<file path="src/rtl/control_fsm.sv">
// rtl/control_fsm.sv - multi-cycle fetch/decode/execute/mem/writeback control sequencer
//
// Steps each instruction through FETCH, DECODE, EXECUTE, MEM and WRITEBACK and
// drives the datapath strobes. Conditional branches read the stored zero and
// parity flags. This block is the only writer of flag_write_enable.
//
// Optional feature macro: CTRL_MEM_WAIT_EN
//   defined   - mem_ready port exists; FETCH and MEM stall until mem_ready=1.
//   undefined - no mem_ready port; every memory access completes in one cycle.
//
// Ports:
//   clk               in  1  clock
//   rst               in  1  asynchronous active-high reset
//   start             in  1  leave IDLE/HALT and begin fetching
//   opcode            in  4  IR opcode field, valid from DECODE onward
//   z_flag, p_flag    in  1  stored zero / parity flags
//   mem_ready         in  1  memory access complete (CTRL_MEM_WAIT_EN only)
//   ir_write          out 1  load IR
//   pc_inc, pc_load   out 1  PC increment / PC branch load
//   reg_write         out 1  register-file write
//   flag_write_enable out 1  flags register update
//   alu_op            out 3  ADD=0 SUB=1 AND=2 OR=3 XOR=4
//   mem_read          out 1  memory read
//   mem_write         out 1  memory write
//   halted            out 1  in HALT
//   illegal_op        out 1  sticky: last decode hit an undefined opcode
//   state             out 3  current state encoding

module control_fsm (
    input  logic       clk,
    input  logic       rst,
    input  logic       start,
    input  logic [3:0] opcode,
    input  logic       z_flag,
    input  logic       p_flag,
`ifdef CTRL_MEM_WAIT_EN
    input  logic       mem_ready,
`endif
    output logic       ir_write,
    output logic       pc_inc,
    output logic       pc_load,
    output logic       reg_write,
    output logic       flag_write_enable,
    output logic [2:0] alu_op,
    output logic       mem_read,
    output logic       mem_write,
    output logic       halted,
    output logic       illegal_op,
    output logic [2:0] state
);

    typedef enum logic [2:0] {
        S_IDLE      = 3'd0,
        S_FETCH     = 3'd1,
        S_DECODE    = 3'd2,
        S_EXECUTE   = 3'd3,
        S_MEM       = 3'd4,
        S_WRITEBACK = 3'd5,
        S_HALT      = 3'd6
    } state_t;

    state_t r_state;
    logic   r_illegal;

    logic   w_mem_ready;
    logic   w_is_alu;
    logic   w_is_branch;
    logic   w_is_load;
    logic   w_is_store;
    logic   w_is_nop;
    logic   w_is_halt;
    logic   w_taken;

`ifdef CTRL_MEM_WAIT_EN
    assign w_mem_ready = mem_ready;
`else
    assign w_mem_ready = 1'b1;
`endif

    assign w_is_nop    = (opcode == 4'h0);
    assign w_is_alu    = (opcode >= 4'h1) && (opcode <= 4'h5);
    assign w_is_load   = (opcode == 4'h6);
    assign w_is_store  = (opcode == 4'h7);
    assign w_is_branch = (opcode >= 4'h8) && (opcode <= 4'hB);
    assign w_is_halt   = (opcode == 4'hF);

    // Branch condition from the currently stored flags.
    always_comb begin
        w_taken = 1'b0;
        case (opcode)
            4'h8:    w_taken = z_flag;
            4'h9:    w_taken = ~z_flag;
            4'hA:    w_taken = p_flag;
            4'hB:    w_taken = 1'b1;
            default: w_taken = 1'b0;
        endcase
    end

    always_ff @(posedge clk or posedge rst) begin
        if (rst) begin
            r_state   <= S_IDLE;
            r_illegal <= 1'b0;
        end else begin
            case (r_state)
                S_IDLE: begin
                    if (start) r_state <= S_FETCH;
                end
                S_FETCH: begin
                    if (w_mem_ready) r_state <= S_DECODE;
                end
                S_DECODE: begin
                    if (w_is_alu || w_is_branch) begin
                        r_state <= S_EXECUTE;
                    end else if (w_is_load || w_is_store) begin
                        r_state <= S_MEM;
                    end else if (w_is_nop) begin
                        r_state <= S_FETCH;
                    end else if (w_is_halt) begin
                        r_state <= S_HALT;
                    end else begin
                        // C, D, E: undefined opcodes park the sequencer.
                        r_state   <= S_HALT;
                        r_illegal <= 1'b1;
                    end
                end
                S_EXECUTE: begin
                    r_state <= w_is_alu ? S_WRITEBACK : S_FETCH;
                end
                S_MEM: begin
                    if (w_mem_ready) r_state <= w_is_load ? S_WRITEBACK : S_FETCH;
                end
                S_WRITEBACK: begin
                    r_state <= S_FETCH;
                end
                S_HALT: begin
                    if (start) begin
                        r_state   <= S_FETCH;
                        r_illegal <= 1'b0;
                    end
                end
                // Encoding 7 is never entered; recover to IDLE.
                default: r_state <= S_IDLE;
            endcase
        end
    end

    // Strobes decode straight from the registered state, so an asynchronous
    // reset drops them in the same cycle.
    always_comb begin
        ir_write          = 1'b0;
        pc_inc            = 1'b0;
        pc_load           = 1'b0;
        reg_write         = 1'b0;
        flag_write_enable = 1'b0;
        alu_op            = 3'd0;
        mem_read          = 1'b0;
        mem_write         = 1'b0;
        case (r_state)
            S_FETCH: begin
                mem_read = 1'b1;
                ir_write = w_mem_ready;
                pc_inc   = w_mem_ready;
            end
            S_EXECUTE: begin
                if (w_is_alu) begin
                    flag_write_enable = 1'b1;
                    case (opcode)
                        4'h1:    alu_op = 3'd0;
                        4'h2:    alu_op = 3'd1;
                        4'h3:    alu_op = 3'd2;
                        4'h4:    alu_op = 3'd3;
                        4'h5:    alu_op = 3'd4;
                        default: alu_op = 3'd0;
                    endcase
                end else if (w_is_branch) begin
                    pc_load = w_taken;
                end
            end
            S_MEM: begin
                mem_read  = w_is_load;
                mem_write = w_is_store;
            end
            S_WRITEBACK: begin
                reg_write = 1'b1;
            end
            default: ;
        endcase
    end

    assign halted     = (r_state == S_HALT);
    assign illegal_op = r_illegal;
    assign state      = r_state;

endmodule

</file>
<file path="config.mk">
export PLATFORM = ihp-sg13g2
export DESIGN_NAME = control_fsm
export DESIGN_NICKNAME = d
export VERILOG_FILES = /design/src/rtl/control_fsm.sv
export SDC_FILE = /design/constraint.sdc
export NUM_CORES = 1
export LEC_CHECK = 0
export BUFFER_PORTS_ARGS = -buffer_cell sg13g2_buf_4
export CAP_MARGIN = 30
export CORE_AREA = 20 20 83 86
export DETAILED_ROUTE_END_ITERATION = 16
export DIE_AREA = 0 0 103 106
export PLACE_DENSITY = 0.5
export SKIP_LAST_GASP = 1
export SLEW_MARGIN = 15
export SYNTH_ARGS = -nofsm -noshare
export SYNTH_HDL_FRONTEND = slang
export SYNTH_SLANG_ARGS = --single-unit
</file>
<file path="constraint.sdc">
create_clock -name clk -period 2 [get_ports clk]
set_clock_uncertainty 0.1 [all_clocks]
set_input_delay 0.1 -clock clk [delete_from_list [all_inputs] [get_ports clk]]
set_output_delay 0.1 -clock clk [all_outputs]
set_load 0.01 [all_outputs]
</file>
==> summary.md <==
| Metric | Value |
|---|---|
| Outcome | `finished clean` |
| # DRC | `0` |
| Hold depth | `3` |
| Initial DRT Pass Iterations | `4` |
| Worst-Margin Slew | `0.170 ns` |
| CTS H-tree lvls | `1` |
| Global-route wire length before repair | `between 3000 and 4000 um` |
| Post-cts repair resize count | `0` |
| Buf/Inv on CP | `2` |
| Fin crit period | `approximately 1.3 ns` |
| Detailed Place HPWL | `between 1500 and 2000 um` |
| Tapcells | `0` |
| Routed WL | `1970 um` |
| Ant diodes | `0` |
| Ys Warns | `1` |
| FP Rows | `16` |
| Share of layout cells above drive strength 1 | `0.319` |
| Via count | `approximately 480` |
| Critical path's top delay family | `simple AND/OR/NAND/NOR gates` |
| Worst setup EP type | `output pin` |
| Nets@finish | `102` |
| Sequential Power Share | `0.344` |
| Clock buffer depth | `2` |
| Max-fanout violation count | `0` |
| Num CTS Buffers | `3` |
| Fin. max-slew vios | `0` |
| Crit path kind | `reg2out` |
| Final setup viols | `0` |
| Crit path max-delay cell type | `dfrbpq_1` |
| Switching pwr | `~0.18 mW` |
| Routed len/inst | `about 22 um` |
| Storage element area | `196 um2` |
| Clock slew at reported path FFs | `about 0.030 ns` |
| Clk Latency, worst-skew pair | `around 0.13 ns` |
| Synth-to-layout area growth | `40.1%` |
| Distinct cell type count after synthesis | `22` |
| Vias per cell | `5.25` |
| Largest net degree at the start of global routing | `9` |
| Fmax | `~800 MHz` |
| RePlAce Congestion | `approximately 0.54` |
| CP peak stage delay | `around 0.20 ns` |
| Multi-input logic area | `around 500 um2` |
| Cell Area, Synth | `approximately 800 um2` |
| Overall Power | `approximately 0.52 mW` |
| VDD IR max | `0.871 mV` |
| CTS tree | `done` |
| Tot GR Track Use | `0.0276` |
| Crit path launch type | `register` |
| FILL cells | `around 270` |
| Clk sinks | `4` |
| Rel. slew slack | `0.932` |
| Post-CTS setup repair buffer count | `0` |
| Crit share post-route | `0.628` |
| Syn_area_per_cell | `about 12 um2` |
| Worst path depth | `5` |
| Chip width | `103 um` |
| Core ar. | `3770 um2` |
| Final hold vios | `0` |
| Routed Antenna Nets | `0` |
| Total Neg Setup Slack | `0 ns` |
| Die height | `roughly 110 um` |
| RSZ-0062 raised after global routing | `false` |
| Clock network power share | `0.091` |
| CP Cell Sequence | `buf_1, nor2b_1, nand4_1, o21ai_1, buf_4` |
| Die footprint | `approximately 11000 um2` |
| 1st-iter DRT viols | `20` |
| Starting Density | `0.211` |
| Worst r2r path cells | `4` |
| Port bufs | `23` |
| Register bit total from synthesis | `4` |
| Power per Cell Area | `approximately 470 nW/um2` |
| GRT overflow | `0` |
| I/O pin cnt | `24` |
| Initial antenna violation count | `0` |
| WP data arrival | `approximately 1.1 ns` |
| Leak | `170 nW` |
| Register area share after synthesis | `0.246` |
| Vias in the first global route | `approximately 530` |
| Max FO, Critical Path | `8` |
| Cell Int Power | `approximately 0.34 mW` |
| Root buffer cell | `buf_2` |
| Combinational power share | `0.565` |
| # hold bufs at CTS | `0` |
| Sw frac | `0.341` |
| Hold WC Path Type | `in2reg` |
| Synth Net Count | `73` |
| Mapped Cells | `64` |
| Crit path required time | `1.80 ns` |
| Max-cap viol count | `0` |
==> power by group through the flow <==
stage	logic [mW]	registers (mW)	clock network, mW
after floorplan	0.164	0.193	0
after global placement	0.303	0.182	0
after detailed placement	0.301	0.183	0
after CTS	0.302	0.182	0.0483
after global routing	0.331	0.186	0.0537
final	0.295	0.180	0.0474
==> worst register-to-register path, stage delays in order, from the launching register on <==
cell,delay (ns)
dfrbpq_1,0.20
buf_1,0.15
nor2b_1,0.17
nand4_1,0.19
nand4_1,0.09
==> state kept, by name (all words and copies together), names as in the netlist <==
register / count
state: 3
illegal_op: 1
==> cells in the mapped netlist, drive strengths merged <==
cell / instances / area share
and4: 2 / 0.036
mux2: 1 / 0.023
xnor2: 2 / 0.036
or3: 2 / 0.032
nand3: 2 / 0.023
inv: 5 / 0.034
o21ai: 4 / 0.046
and2: 1 / 0.011
a22oi: 1 / 0.014
nand4: 4 / 0.055
nor2b: 7 / 0.089
nor2: 8 / 0.073
nor3: 2 / 0.023
or2: 2 / 0.023
nand2: 6 / 0.059
nand2b: 3 / 0.034
dfrbpq: 4 / 0.25
buf: 4 / 0.098
a21oi: 4 / 0.046
==> final timing paths <==
check                                start          to  slack (ns)
worst max register to register    state[2]    state[2]        0.95
worst min register to register  illegal_op  illegal_op        0.19
max in group asynchronous              rst    state[2]        1.64
worst min-delay path             opcode[3]  illegal_op        0.07
min in group asynchronous              rst  illegal_op        0.14
worst max-delay path              state[2]    mem_read        0.74
==> kinds of logic after synthesis <==
group | count (synthesis) | synth area share
simple gates | 39 | 0.458
compound gates | 9 | 0.105
buf+inv | 9 | 0.132
flops | 4 | 0.246
xor+xnor | 2 | 0.0364
mux | 1 | 0.0228
==> layer usage <==
| layer | part of all wire | up-vias | wire [um] | global-route usage |
|---|---|---|---|---|
| Metal1 | - | 271 | - | - |
| Metal2 | 0.50 | 205 | 978 | 0.0676 |
| Metal3 | 0.50 | 2 | 983 | 0.0461 |
| Metal4 | 0.0036 | 0 | 7 | 0 |
| Metal5 | 0 | - | 0 | 0 |
==> cell usage in the layout, fill, tap and decap left out <==
cell type,instances
nand2b_1,3
o21ai_1,4
dfrbpq_1,4
or3_1,2
nand3_1,2
a21oi_1,4
a22oi_1,1
or2_1,2
buf_2,3
and2_1,1
mux2_1,1
inv_1,5
buf_1,5
nand2_1,5
nor2b_2,2
nand2_2,1
nor2_1,8
nor2b_1,5
nand4_1,4
buf_4,23
nor3_1,2
and4_1,2
xnor2_1,2
==> through the flow <==
step                worst slack [ns]   util  cell area [um2]  instances  hold slack, ns
floorplan                       1.12      -              797         64           0.112
global placement               0.834  0.288             1090         88           0.187
detailed placement             0.872  0.288             1090         88           0.190
CTS                            0.716  0.296             1120         91          0.0719
global route                   0.632  0.296             1120         91          0.0816
finish                         0.744  0.296             1120         91          0.0724
==> final cells by class <==
cell class	instances	area share
repair buffers	28	0.332
multi-input cells	51	0.444
flip-flops and latches	4	0.176
inverters	5	0.0244
clock buffers	3	0.0244
No activity file was read; power rests on OpenSTA's default activity.
